`config.mk`:
```
export PLATFORM = ihp-sg13g2
export DESIGN_NAME = dmem_stage_param
export DESIGN_NICKNAME = d
export VERILOG_FILES = /design/src/rtl/dmem_pkg.sv /design/src/rtl/dmem_decode.sv /design/src/rtl/dmem_stage_param.sv
export SDC_FILE = /design/constraint.sdc
export NUM_CORES = 1
export LEC_CHECK = 0
export BUFFER_PORTS_ARGS = -buffer_cell sg13g2_buf_2
export CORE_UTILIZATION = 60
export CTS_BUF_LIST = sg13g2_buf_8
export DETAILED_ROUTE_END_ITERATION = 8
export HOLD_SLACK_MARGIN = 0.03
export PLACE_DENSITY = 0.83
export SLEW_MARGIN = 40
export SYNTH_ARGS = -nofsm -noshare
export SYNTH_HDL_FRONTEND = slang
export SYNTH_HIERARCHICAL = 1
export SYNTH_SLANG_ARGS = --single-unit
```
`constraint.sdc`:
```
create_clock -name clk -period 1.75 [get_ports clk]
set_input_delay 0.175 -clock clk [delete_from_list [all_inputs] [get_ports clk]]
set_output_delay 0.175 -clock clk [all_outputs]
set_load 0.005 [all_outputs]
```
`src/rtl/dmem_pkg.sv`:
```
// dmem_pkg: opcode constants and opcode field position shared by the data-memory stage.
package dmem_pkg;
    localparam int OPC_MSB = 31;
    localparam int OPC_LSB = 26;
    localparam logic [5:0] OPC_LW  = 6'd35;
    localparam logic [5:0] OPC_SW  = 6'd43;
    localparam logic [5:0] OPC_LB  = 6'd32;
    localparam logic [5:0] OPC_LBU = 6'd36;
    localparam logic [5:0] OPC_SB  = 6'd40;
endpackage

```
`src/rtl/dmem_decode.sv`:
```
// dmem_decode: maps a byte address to word index, byte lane, range and word-alignment flags.
module dmem_decode
    import dmem_pkg::*;
#(
    parameter int DATA_W    = 32,
    parameter int DEPTH     = 8,
    parameter int BASE_ADDR = 388
) (
    input  logic [DATA_W-1:0]          addr,
    output logic [$clog2(DEPTH)-1:0]   idx,
    output logic [1:0]                 byte_sel,
    output logic                       in_range,
    output logic                       aligned
);
    logic [DATA_W-1:0] off;
    always_comb begin
        off      = addr - DATA_W'(BASE_ADDR);
        idx      = off[$clog2(DEPTH)+1:2];
        byte_sel = off[1:0];
        // addresses below the base are rejected explicitly so the subtraction never wraps into range
        in_range = (addr >= DATA_W'(BASE_ADDR)) && ((off >> 2) < DATA_W'(DEPTH));
        aligned  = off[1:0] == 2'b00;
    end
endmodule

```
`src/rtl/dmem_stage_param.sv`:
```
// dmem_stage_param: parametrised MEM stage with word/byte access, stall, error flag and debug read.
// Optional sticky error (err_sticky/err_clr) is built when DMEM_STICKY_ERR_EN is defined.
module dmem_stage_param
    import dmem_pkg::*;
#(
    parameter int DATA_W    = 32,
    parameter int DEPTH     = 8,
    parameter int BASE_ADDR = 388,
    parameter int INIT_IDX  = 4,
    parameter int INIT_VAL  = 5
) (
    input  logic                     clk,
    input  logic                     reset,
    input  logic                     stall,
    input  logic [31:0]              Instruction_MEM,
    input  logic [DATA_W-1:0]        Alu_result,
    input  logic [DATA_W-1:0]        Write_data_mem,
    output logic [31:0]              Instruction_WB,
    output logic [DATA_W-1:0]        Read_data_mem,
    output logic                     mem_err,
    input  logic [$clog2(DEPTH)-1:0] dbg_idx,
    output logic [DATA_W-1:0]        dbg_data
`ifdef DMEM_STICKY_ERR_EN
    ,
    input  logic                     err_clr,
    output logic                     err_sticky
`endif
);
    logic [DATA_W-1:0] mem [DEPTH];
    logic [$clog2(DEPTH)-1:0] idx;
    logic [1:0] byte_sel;
    logic in_range, aligned;
    logic [5:0] opc;
    logic is_load, is_store, ok, err_next;
    logic [DATA_W-1:0] cur, wdata, ldata, rd_next;
    logic [7:0] lane;

    dmem_decode #(.DATA_W(DATA_W), .DEPTH(DEPTH), .BASE_ADDR(BASE_ADDR)) u_decode (
        .addr(Alu_result),
        .idx(idx),
        .byte_sel(byte_sel),
        .in_range(in_range),
        .aligned(aligned)
    );

    always_comb begin
        opc      = Instruction_MEM[OPC_MSB:OPC_LSB];
        is_load  = opc == OPC_LW || opc == OPC_LB || opc == OPC_LBU;
        is_store = opc == OPC_SW || opc == OPC_SB;
        ok       = in_range && (aligned || !(opc == OPC_LW || opc == OPC_SW));
        err_next = (is_load || is_store) && !ok;
        cur      = mem[idx];
        lane     = cur[{byte_sel, 3'b000} +: 8];
        wdata    = cur;
        wdata[{byte_sel, 3'b000} +: 8] = Write_data_mem[7:0];
        wdata    = (opc == OPC_SW) ? Write_data_mem : wdata;
        ldata    = (opc == OPC_LW) ? cur :
                   (opc == OPC_LB) ? {{(DATA_W-8){lane[7]}}, lane} : {{(DATA_W-8){1'b0}}, lane};
        rd_next  = is_load ? (ok ? ldata : '0) : Alu_result;
    end

    always_ff @(posedge clk) begin
        if (!reset) begin
            Instruction_WB <= '0;
            Read_data_mem  <= '0;
            mem_err        <= 1'b0;
            for (int i = 0; i < DEPTH; i++)
                mem[i] <= (i == INIT_IDX) ? DATA_W'(INIT_VAL) : '0;
        end else if (!stall) begin
            Instruction_WB <= Instruction_MEM;
            Read_data_mem  <= rd_next;
            mem_err        <= err_next;
            if (is_store && ok)
                mem[idx] <= wdata;
        end
    end

`ifdef DMEM_STICKY_ERR_EN
    // set has priority over clear when both happen in the same cycle
    always_ff @(posedge clk) begin
        if (!reset)
            err_sticky <= 1'b0;
        else if (!stall && err_next)
            err_sticky <= 1'b1;
        else if (err_clr)
            err_sticky <= 1'b0;
    end
`endif

    assign dbg_data = (int'(dbg_idx) < DEPTH) ? mem[dbg_idx] : '0;
endmodule

```
After elaboration in Yosys (flattened, before gate mapping). Memories as Yosys holds them, arrays and structs flattened. Index checks and enable logic that the tools add are counted.

Word-level logic and storage cells: 44. Memory bits (writable): 256. Input bits: 102. Bits in registers: 65. Memories: 1.

Memories: mem (words 8, bits a word 32, rd ports 2, clocked after Yosys merged registers in 0, write ports 8, RTL line dmem_stage_param.sv:29) `logic [DATA_W-1:0] mem [DEPTH];`.

Eq/ne operators: 5. $lt $le $gt $ge: 2. Multiplexer cells: 14. Add/sub/neg operators: 2. Shift operators: 3. Reductions and logical operators: 14.

Operators by type and width (number): two-way mux 32 bit (6); bitwise mux 32 bit (1); greater-or-equal comparator 32 x 9 -> 1 bit, second input constant (1); OR reduction 32 bit (1); variable shift 8 x 7 -> 32 bit, first input constant (1); variable part select 32 x 6 -> 8 bit (1); variable part select 8 x 7 -> 32 bit (1); subtractor 32 x 9 -> 32 bit, second input constant (1); equality test 6 bit, second input constant (5); less-than comparator 30 x 4 -> 1 bit, second input constant (1); negation 5 -> 7 bit (1); logical OR 1 bit (6); two-way mux 1 bit (6); logical AND 1 bit (4); two-way mux 3 bit (1); logical NOT 1 bit (2); logical NOT 2 bit (1).

Longest topological paths before layout. Gate-level depths: netlist (run 1).

Depth in word-level cells: 12. Gate-level depth with buffers: 13. Gate-level depth less buffers: 8.

Cells and area by module. The synthesis (run 1) kept the hierarchy.

Modules (own cells, without submodules): dmem_stage_param (area each 34453.0 um^2, sequential area each 15725.4 um^2, cells each 1863, instances 1); dmem_decode (area each 215.9 um^2, sequential area each 0.0 um^2, cells each 22, instances 1).

Worst setup path before layout (run 1). OpenSTA, ideal clock, no wires.

Path type: input to register. From: input Alu_result[2]. To: register Read_data_mem[10]. Path buffers: 4. Stages on the path: 11. Data arrival time: 1484 ps. Slack: 143 ps. Setup time: 123 ps. Data required time: 1627 ps. Cell sequence: nor2_1 > xor2_1 > buf_16 > buf_16 > mux2_1 > mux4_1 > mux4_1 > a21oi_2 > buf_4 > buf_8 > a21oi_1.

Cells in the longest elaborated chain, start to end: 7. Elaborated cells on any way between the ends: 11. Those cells by class: 1 x add/sub; 2 x order compare; 1 x shift; 4 x mux; 2 x reduce/logical; 1 x memory.

Ends and longest elaborated chain: start, declared (RTL line dmem_stage_param.sv:16) `input logic [DATA_W-1:0] Alu_result,`; subtractor 32 x 9 -> 32 bit (*) (RTL line dmem_decode.sv:17) `off = addr - DATA_W'(BASE_ADDR);`; via idx[2] (RTL line dmem_stage_param.sv:30) `logic [$clog2(DEPTH)-1:0] idx;`; memory (8 x 32 bit); variable part select 32 x 6 -> 8 bit (RTL line dmem_stage_param.sv:53) `lane = cur[{byte_sel, 3'b000} +: 8];`; two-way mux 32 bit (RTL line dmem_stage_param.sv:58) `(opc == OPC_LB) ? {{(DATA_W-8){lane[7]}}, lane} : {{(DATA_W-8){1'b0}}, lane};`; two-way mux 32 bit (RTL line dmem_stage_param.sv:57) `ldata = (opc == OPC_LW) ? cur :`; two-way mux 32 bit (*) (2 in series) (RTL line dmem_stage_param.sv:59) `rd_next = is_load ? (ok ? ldata : '0) : Alu_result;`; end signal, assigned (RTL line dmem_stage_param.sv:71) `Read_data_mem <= rd_next;`; end, declared (RTL line dmem_stage_param.sv:19) `output logic [DATA_W-1:0] Read_data_mem,`.

Mark *: on every way through the listed nets, which the timed path passes. The rest lies on a longest branch. A chain may end at the register's enable or synchronous reset.

==> results.sh, run 1 <==
export IMPL_fill_cells=2316
export IMPL_finalPower_mw=16.0
export IMPL_slew_headroom_pct=83.8
export IMPL_ys_flop_type="dfrbpq_1"
export IMPL_numCtsBuffers=50
export IMPL_taps=0
export IMPL_design_core_area_mm2=0.0572
export IMPL_ff_latch_area_mm2=0.0157
export IMPL_drive_above_1_share_pct=18.4
export IMPL_r2r_start="mem[5][31]"
export IMPL_cts_root_buf="buf_8"
export IMPL_antenna_found_initial=0
export IMPL_cp_max_fo=6
export IMPL_crit_slowest_cell="nor4_2"
export IMPL_final_nets=2767
export IMPL_p_seq_share_pct=62.6
export IMPL_hpwl_um=71700
export IMPL_pwr_share_comb_pct=10.1
export IMPL_n_antenna_cell=0
export IMPL_tns_ns=0
export IMPL_final_max_slew_viol_count=0
export IMPL_drt_iter0_markers=1850
export IMPL_cts_tree="built"
export IMPL_cp_cell_sequence="buf_2, nor4_2, nand4_1, nor4_1, buf_2, inv_1, buf_4, nor4_2, buf_8, nand2_2, buf_2, buf_1, nor2_1, a21oi_1"
export IMPL_reg2reg_depth=9
export IMPL_peakVddDrop_mv=8.63
export IMPL_hold_start="Instruction_MEM[23]"
export IMPL_grt_use_total_pct=15.3
export IMPL_worstSetupEndpointType="flip-flop"
export IMPL_critPathLaunch="Alu_result[13]"
export IMPL_status="finished, final reports clean"
export IMPL_row_count=63
export IMPL_dieArea_mm2=0.0758
export IMPL_grt_pass1_wl_um=135000
export IMPL_crit_top_cell="buf_2"
export IMPL_die_h_um=275
export IMPL_min_period_ns=1.70
export IMPL_stdcell_count=2672
export IMPL_r2r_end="mem[6][31]"
export IMPL_r2r_setup_slack_ns=0.36
export IMPL_pre_cts_slack_ns=-0.196
export IMPL_timing_final_ws_setup_ns=0.0483
export IMPL_netlist_instances=1885
export IMPL_critPathKind="in2reg"
export IMPL_arrival_ns=1.88
export IMPL_dr_pass1_iters=5
export IMPL_period_share_pct=97.2
export IMPL_rsz0062_at_grt="false"
export IMPL_setup_violations=0
export IMPL_htreeDepth=3
export IMPL_start_util_pct=60.7
export IMPL_gp_congestion=0.566
export IMPL_fp_dieW_um=275
export IMPL_skew_ns=0.0106
export IMPL_worst_pin_slew_ns=0.406
export IMPL_clkPwrFrac_pct=27.2
export IMPL_drc_errors=0
export IMPL_setup_worst_path_start_class="primary input"
export IMPL_antenna_left=0
export IMPL_maxCapViolCount=0
export IMPL_yosys_register_bits=321
export IMPL_required_ns=1.93
export IMPL_io_buffers=198
export IMPL_grt_pass1_vias=17600
export IMPL_avgSynthCellArea_um2=18.4
export IMPL_cpPeakStageDelay_ns=0.23
export IMPL_vias_per_cell=6.84
export IMPL_clk_path_buf_depth=3
export IMPL_min_to="Instruction_WB[23]"
export IMPL_max_freq_mhz=588
export IMPL_ios=199
export IMPL_hold_path_class="in2reg"
export IMPL_netlist_area_mm2=0.0347
export IMPL_swShare_pct=17.8
export IMPL_wirelength_um=91500
export IMPL_grt_max_degree=9
export IMPL_multi_input_area_mm2=0.0156
export IMPL_synth_cell_types=39
export IMPL_p_int_mw=13.2
export IMPL_dp_cells=2612
export IMPL_synth_warnings=4
export IMPL_p_per_area_mw_per_mm2=380
export IMPL_ys_seq_area_share_pct=45.4
export IMPL_p_leak_nw=1270
export IMPL_hold_viol=0
export IMPL_cts_sinks=321
export IMPL_wl_per_cell_um=34.2
export IMPL_clock_latency_ns=0.31
export IMPL_clk_pin_slew_ns=0.03
export IMPL_fanout_violations=0
export IMPL_overflow=0
export IMPL_whs_path_depth=3
export IMPL_post_cts_resized=0
export IMPL_syn2layout_area_growth_pct=21.6
export IMPL_vias=18300
export IMPL_power_switching_mw=2.85
what timing repair did:
item | CTS | global route
setup endpoints to repair | 0 | 0
hold buffers | 1 | 0
hold endpoints to repair | 1 | 0
setup buffers | 0 | 0
flip-flops by register name (all words and copies together) (netlist names):
signal,flops
Read_data_mem,32
mem,256
Instruction_WB,32
mem_err,1
through the flow:
step           util, %  area [um2]  hold slack, ns
2_1_floorplan        -       37000           0.274
3_3_place_gp      71.4       40800           0.287
3_5_place_dp      71.4       40800           0.289
4_1_cts           73.8       42200          0.0339
5_1_grt           73.8       42200          0.0307
6_report          73.8       42200          0.0581
Yosys cell counts, types with 8 or more instances:
cell type	count	area [um2]
a21o_1	33	419
a21oi_1	89	807
a221oi_1	32	464
a22oi_1	64	694
and2_1	29	263
and3_1	22	279
buf_1	66	479
buf_2	52	472
buf_4	58	842
buf_8	49	1160
dfrbpq_1	321	15700
inv_1	17	92.5
mux2_1	104	1890
mux4_1	86	3280
nand2_1	254	1840
nand2b_1	16	145
nand3_1	179	1620
nand3b_1	13	165
nor2_1	22	160
nor2b_1	8	72.6
o21ai_1	304	2760
or2_1	9	81.6
area by class of cell:
class,instances,area share (%)
flip-flops and latches,321,37.3
multi-input cells,1312,36.9
repair buffers,640,16.8
tie cells,321,5.52
clock buffers,57,3.19
inverters,19,0.262
clock inverters,2,0.0559
power by group through the flow:
stage	logic [mW]	registers, mW	clock network, mW
2_1_floorplan	1.04	10.1	0
3_3_place_gp	1.53	10.1	0
3_5_place_dp	1.56	10.1	0
4_1_cts	1.57	10.0	4.33
5_1_grt	1.71	10.0	4.59
6_report	1.62	10.0	4.37
worst max-delay path, delay by kind of cell:
kind / cells / cell delay [ns]
AO/OA/AOI/OAI: 1 / 0.05
buffers and inverters: 7 / 0.74
AND/OR/NAND/NOR: 6 / 0.91
cells in the final DEF, fill, tap and decap left out, types with 6 or more instances in the layout:
cell,synthesis,final
nand2_2,6,6
buf_8,49,144
and2_1,29,29
inv_1,17,18
a21o_1,33,33
dfrbpq_1,321,321
buf_2,52,271
buf_1,66,227
nor4_1,7,7
nand3b_1,13,13
mux4_1,86,86
nor2_1,22,22
a221oi_1,32,32
a21oi_1,89,89
nand2_1,254,254
tiehi,1,321
mux2_1,104,104
a22oi_1,64,64
nand3_1,179,179
o21ai_1,304,304
nand2b_1,16,16
and3_1,22,22
or2_1,9,9
buf_4,58,50
nor2b_1,8,8
logic make-up after synthesis:
| family | synth area share, % |
|---|---|
| buffers and inverters | 9.74 |
| XOR/XNOR | 0.167 |
| other | 0.0209 |
| AO/OA/AOI/OAI | 14.9 |
| AND/OR/NAND/NOR | 14.9 |
| flip-flops | 45.4 |
| multiplexers | 14.9 |
per-layer routing:
layer | global-route usage [%] | up-vias | routed length, um
Metal1 | - | 8432 | -
Metal2 | 38.4 | 8488 | 43100
Metal3 | 22.3 | 1323 | 37500
Metal4 | 2.46 | 46 | 10600
Metal5 | 0.108 | - | 393
how the worst max path moves through the flow:
| stage | to | slack (ns) |
|---|---|---|
| floorplan | Read_data_mem[10] | 0.14 |
| global placement | mem[4][14] | -0.19 |
| detailed placement | mem[7][26] | -0.20 |
| CTS | mem[7][26] | 0.12 |
| global route | mem[7][26] | 0.02 |
| finish | mem[4][0] | 0.05 |
Note: power is estimated with default switching activity, not from simulation.
==> run 2, diff against run 1 <==
==> constraint.sdc (replaced) <==
create_clock -name clk -period 1.8 [get_ports clk]
set_input_delay 0.18 -clock clk [delete_from_list [all_inputs] [get_ports clk]]
set_output_delay 0.18 -clock clk [all_outputs]
set_load 0.005 [all_outputs]
==> run 2 against run 1 <==
Power down 2.6%. Register-to-register slack improved by 0.07 ns. Via count fell by 1.6%. Non-clock buffer count decreased by 2. Clock power is 3% lower. Global-route usage down 0.47 points. Design area is 0.30% lower. Critical endpoint is now mem[2][28].
==> results.sh, run 2 (same netlist as run 1, synthesis figures left out) <==
export IMPL_min_period_ns=1.73
export IMPL_largest_register="mem"
export IMPL_cts_sinks=321
export IMPL_cts_root_buf="buf_8"
export IMPL_drive_above_1_share_pct=18.4
export IMPL_hpwl_um=70100
export IMPL_hold_ws_ns=0.0575
export IMPL_clkPwrFrac_pct=27.2
export IMPL_final_max_slew_viol_count=0
export IMPL_taps=0
export IMPL_grt_use_total_pct=14.9
export IMPL_status="finished, final reports clean"
export IMPL_swShare_pct=17.8
export IMPL_row_count=63
export IMPL_p_leak_nw=1250
export IMPL_gp_congestion=0.560
export IMPL_critPathKind="in2reg"
export IMPL_n_antenna_cell=0
export IMPL_fin_area_mm2=0.0421
export IMPL_pwr_share_comb_pct=10.2
export IMPL_clk_pin_slew_ns=0.03
export IMPL_clk_path_buf_depth=3
export IMPL_worstSetupEndpointType="flip-flop"
export IMPL_cts_tree="built"
export IMPL_p_per_area_mw_per_mm2=371
export IMPL_arrival_ns=1.90
export IMPL_dr_pass1_iters=5
export IMPL_htreeDepth=3
export IMPL_largest_reg_flops=256
export IMPL_antenna_found_initial=0
export IMPL_fp_dieW_um=275
export IMPL_slew_headroom_pct=82.4
export IMPL_maxCapViolCount=0
export IMPL_design_core_area_mm2=0.0572
export IMPL_die_h_um=275
export IMPL_numCtsBuffers=50
export IMPL_crit_slowest_cell="o21ai_1"
export IMPL_required_ns=1.97
export IMPL_clock_latency_ns=0.31
export IMPL_hold_start="Instruction_MEM[24]"
export IMPL_cp_max_fo=8
export IMPL_grt_max_degree=9
export IMPL_worst_pin_slew_ns=0.440
export IMPL_vias=18000
export IMPL_critPathLaunch="Alu_result[2]"
export IMPL_final_nets=2765
export IMPL_syn2layout_area_growth_pct=21.3
export IMPL_drt_iter0_markers=1815
export IMPL_vias_per_cell=6.74
export IMPL_start_util_pct=60.7
export IMPL_ios=199
export IMPL_final_util_pct=73.6
export IMPL_final_cell_mix="321 x dfrbpq_1, 321 x tiehi, 304 x o21ai_1"
export IMPL_setup_violations=0
export IMPL_drc_errors=0
export IMPL_r2r_start="mem[6][7]"
export IMPL_hold_viol=0
export IMPL_peakVddDrop_mv=13.4
export IMPL_fill_cells=2423
export IMPL_reg_top3="mem: 256 flops, Instruction_WB: 32 flops, Read_data_mem: 32 flops"
export IMPL_wl_per_cell_um=33.2
export IMPL_dieArea_mm2=0.0758
export IMPL_power_switching_mw=2.78
export IMPL_max_freq_mhz=577
export IMPL_p_seq_share_pct=62.5
export IMPL_fanout_violations=0
export IMPL_cp_cell_sequence="buf_2, buf_2, xnor2_1, buf_8, buf_2, inv_2, buf_2, a221oi_1, o21ai_1, nand2b_1, a22oi_1, buf_4, o21ai_1"
export IMPL_rsz0062_at_grt="false"
export IMPL_crit_top_cell="buf_2"
export IMPL_antenna_left=0
export IMPL_skew_ns=0.0151
export IMPL_place_area_mm2=0.0407
export IMPL_cpPeakStageDelay_ns=0.19
export IMPL_period_share_pct=96.4
export IMPL_hold_path_class="in2reg"
export IMPL_setup_worst_path_start_class="primary input"
export IMPL_grt_pass1_vias=17100
export IMPL_cts_setup_buffers=0
export IMPL_wirelength_um=88600
export IMPL_p_int_mw=12.8
export IMPL_overflow=0
export IMPL_grt_pass1_wl_um=131000
export IMPL_io_buffers=198
-- run 2: changes by cell type in the layout (fill, tap and decap cells not counted), sizes merged --
cell  change
buf       -2
-- run 2: worst max-delay path, delay by kind of cell --
kind,cells,cell delay [ns]
buf+inv,7,0.89
compound gates,4,0.55
xor+xnor,1,0.15
simple gates,1,0.13
-- run 2: repair_timing --
action	4_1_cts	5_1_grt
hold endpoints to repair	0	1
setup endpoints to repair	0	0
hold buffers	0	1
gates resized for setup	0	0
-- run 2: final cells by class --
| type | count | area, um2 | area share [%] |
|---|---|---|---|
| sequential | 321 | 15700 | 37.4 |
| multi-input combinational | 1312 | 15600 | 37.0 |
| timing repair buffer | 638 | 6950 | 16.5 |
| tie | 321 | 2330 | 5.54 |
| clock buffer | 57 | 1340 | 3.20 |
| inverter | 19 | 111 | 0.263 |
| clock inverter | 2 | 23.6 | 0.0561 |
-- run 2: stage by stage --
stage / power [mW] / setup TNS (ns) / setup WS [ns] / cells
global route: 15.9 / 0 / 0.0122 / 2670
detailed placement: 11.4 / -11.41 / -0.190 / 2610
global placement: 11.4 / -4.92 / -0.0900 / 2610
floorplan: 10.9 / 0 / 0.188 / 2205
finish: 15.6 / 0 / 0.0654 / 2670
CTS: 15.5 / 0 / 0.123 / 2669
-- run 2: final timing paths --
path / endpoint / slack, ns / cells after the start
max: mem[2][28] / 0.07 / 13
min: Instruction_WB[24] / 0.06 / 3
min reg2reg: mem[6][29] / 0.30 / 2
max reg2reg: Read_data_mem[29] / 0.43 / 7
-- run 2: layer usage --
metal | routed length, um | GRT usage (%) | vias to the layer above
Metal1 | - | - | 8421
Metal2 | 42300 | 37.4 | 8351
Metal3 | 36600 | 21.7 | 1172
Metal4 | 9210 | 2.03 | 51
Metal5 | 517 | 0.0994 | -
-- run 2: power by group through the flow --
stage	Sequential, mW	Combinational (mW)	Clock [mW]
2_1_floorplan	9.86	1.01	0
3_3_place_gp	9.86	1.51	0
3_5_place_dp	9.86	1.54	0
4_1_cts	9.76	1.55	4.20
5_1_grt	9.76	1.68	4.47
6_report	9.76	1.59	4.25
==> run 3, diff against run 2 <==
==> constraint.sdc (replaced) <==
create_clock -name clk -period 1.7 [get_ports clk]
set_input_delay 0.17 -clock clk [delete_from_list [all_inputs] [get_ports clk]]
set_output_delay 0.17 -clock clk [all_outputs]
set_load 0.005 [all_outputs]
==> run 3 against run 2 <==
Sequential cell count is the same. Power grew 5.8%. Register-to-register slack lost 0.11 ns. Via count grew 0.99%. Clock power grew 5.6%.
==> results.sh, run 3 (same netlist as run 1, synthesis figures left out) <==
export IMPL_crit_slowest_cell="nor2b_2"
export IMPL_htreeDepth=3
export IMPL_swShare_pct=17.7
export IMPL_p_int_mw=13.6
export IMPL_fill_cells=2293
export IMPL_critPathBufInv=4
export IMPL_ios=199
export IMPL_worstSetupEndpointType="flip-flop"
export IMPL_pwr_share_comb_pct=10.2
export IMPL_die_h_um=275
export IMPL_rsz0062_at_grt="false"
export IMPL_cts_root_buf="buf_8"
export IMPL_grt_pass1_wl_um=134000
export IMPL_reg2reg_depth=6
export IMPL_critPathLaunch="Alu_result[2]"
export IMPL_final_nets=2780
export IMPL_final_cell_mix="321 x dfrbpq_1, 321 x tiehi, 304 x o21ai_1"
export IMPL_drive_above_1_share_pct=18.6
export IMPL_clk_pin_slew_ns=0.03
export IMPL_arrival_ns=1.84
export IMPL_maxCapViolCount=0
export IMPL_power_switching_mw=2.93
export IMPL_dieArea_mm2=0.0758
export IMPL_wl_metal4_um=9950
export IMPL_ff_latch_area_mm2=0.0157
export IMPL_critPathKind="in2reg"
export IMPL_hold_path_class="in2reg"
export IMPL_p_seq_share_pct=62.6
export IMPL_clk_path_buf_depth=3
export IMPL_hold_viol=0
export IMPL_r2r_start="mem[1][31]"
export IMPL_drt_iter0_markers=1813
export IMPL_status="finished, final reports clean"
export IMPL_largest_reg_flops=256
export IMPL_min_period_ns=1.66
export IMPL_skew_ns=0.0129
export IMPL_drc_errors=0
export IMPL_row_count=63
export IMPL_cts_sinks=321
export IMPL_grt_use_total_pct=15.1
export IMPL_gp_congestion=0.557
export IMPL_peakVddDrop_mv=26.3
export IMPL_clock_latency_ns=0.31
export IMPL_taps=0
export IMPL_cts_setup_buffers=0
export IMPL_hold_start="Instruction_MEM[22]"
export IMPL_timing_final_ws_setup_ns=0.0406
export IMPL_p_leak_nw=1260
export IMPL_min_to="Instruction_WB[22]"
export IMPL_io_buffers=198
export IMPL_vias=18200
export IMPL_hpwl_um=71400
export IMPL_start_util_pct=60.7
export IMPL_wl_per_cell_um=33.8
export IMPL_wl_metal3_um=37400
export IMPL_pre_cts_slack_ns=-0.222
export IMPL_cpPeakStageDelay_ns=0.25
export IMPL_tns_ns=0
export IMPL_syn2layout_area_growth_pct=21.9
export IMPL_overflow=0
export IMPL_slew_headroom_pct=85.3
export IMPL_fanout_violations=0
export IMPL_critPathTopFamily="compound AO/OA/AOI/OAI gates"
export IMPL_max_freq_mhz=603
export IMPL_required_ns=1.88
export IMPL_wirelength_um=90700
export IMPL_r2r_end="Read_data_mem[20]"
export IMPL_numCtsBuffers=50
export IMPL_whs_path_depth=3
export IMPL_reg_top3="mem: 256 flops, Instruction_WB: 32 flops, Read_data_mem: 32 flops"
export IMPL_multi_input_area_mm2=0.0156
export IMPL_dr_pass1_iters=6
export IMPL_setup_worst_path_start_class="primary input"
export IMPL_design_core_area_mm2=0.0572
export IMPL_grt_pass1_vias=17400
export IMPL_cts_tree="built"
export IMPL_setup_violations=0
export IMPL_antenna_found_initial=0
export IMPL_n_antenna_cell=0
export IMPL_period_share_pct=97.6
export IMPL_final_max_slew_viol_count=0
export IMPL_clkPwrFrac_pct=27.2
export IMPL_cp_max_fo=8
export IMPL_worst_pin_slew_ns=0.368
export IMPL_largest_register="mem"
export IMPL_r2r_setup_slack_ns=0.32
export IMPL_wl_metal2_um=43100
export IMPL_vias_per_cell=6.77
export IMPL_p_per_area_mw_per_mm2=391
export IMPL_grt_max_degree=9
export IMPL_fp_dieW_um=275
export IMPL_cp_cell_sequence="buf_2, nor2_1, xor2_1, buf_8, buf_2, nor2b_2, a221oi_1, o21ai_1, nor2_1, o21ai_1, buf_8, a21o_1"
export IMPL_antenna_left=0
==> run 3: cell count changes in the layout (fill, tap and decap cells not counted), sizes merged <==
cell | previous run | this run
dlygate4sd3 | 1 | 9
inv | 21 | 22
buf | 694 | 701
==> run 3: worst max path at each step <==
stage                        endpoint  cells past startpoint
CTS                        mem[1][23]                     13
global route               mem[6][18]                     13
finish                     mem[0][14]                     12
global placement           mem[6][26]                     13
detailed placement         mem[1][23]                     13
floorplan           Read_data_mem[10]                     11
==> run 3: power groups by stage <==
stage,Clock [mW],Combinational [mW],Sequential (mW)
after global placement,0,1.58,10.4
after detailed placement,0,1.62,10.4
final,4.49,1.69,10.3
after CTS,4.44,1.63,10.3
after floorplan,0,1.07,10.4
after global routing,4.72,1.78,10.3
==> run 3: cell type report <==
| type | instances | share of cell area [%] |
|---|---|---|
| sequential | 321 | 37.2 |
| multi-input combinational | 1312 | 36.8 |
| timing repair buffer | 653 | 17.0 |
| tie | 321 | 5.51 |
| clock buffer | 57 | 3.18 |
| inverter | 19 | 0.262 |
| clock inverter | 3 | 0.0558 |
==> run 3: worst min-delay path, delay by kind of cell <==
| kind | cells | cell delay, ns |
|---|---|---|
| and+or+nand+nor | 1 | 0.04 |
| AOI/OAI and AO/OA | 1 | 0.05 |
| buffers and inverters | 1 | 0.06 |
==> run 3: per-stage QoR <==
step / hold slack (ns) / util, % / std cells / cell area (um2) / power, mW
finish: 0.0500 / 74.0 / 2686 / 42300 / 16.5
global route: 0.0327 / 74.0 / 2686 / 42300 / 16.8
CTS: 0.0313 / 73.7 / 2679 / 42100 / 16.4
detailed placement: 0.291 / 71.3 / 2617 / 40700 / 12.1
global placement: 0.285 / 71.3 / 2617 / 40700 / 12.0
floorplan: 0.274 / - / 2205 / 37000 / 11.5
==> run 3: per-layer routing <==
layer   part of all wire (%)  vias up  track usage, %
Metal5                  0.27        -               0
Metal4                    11       48            2.38
Metal3                    41     1225            22.0
Metal2                    48     8438            38.1
Metal1                     -     8463               -
==> run 3: repair_timing <==
action                                  4_1_cts  5_1_grt
endpoints found under the hold margin         2        7
resized for setup                             0        2
hold buffers                                  2        7
endpoints found under the setup margin        0        5
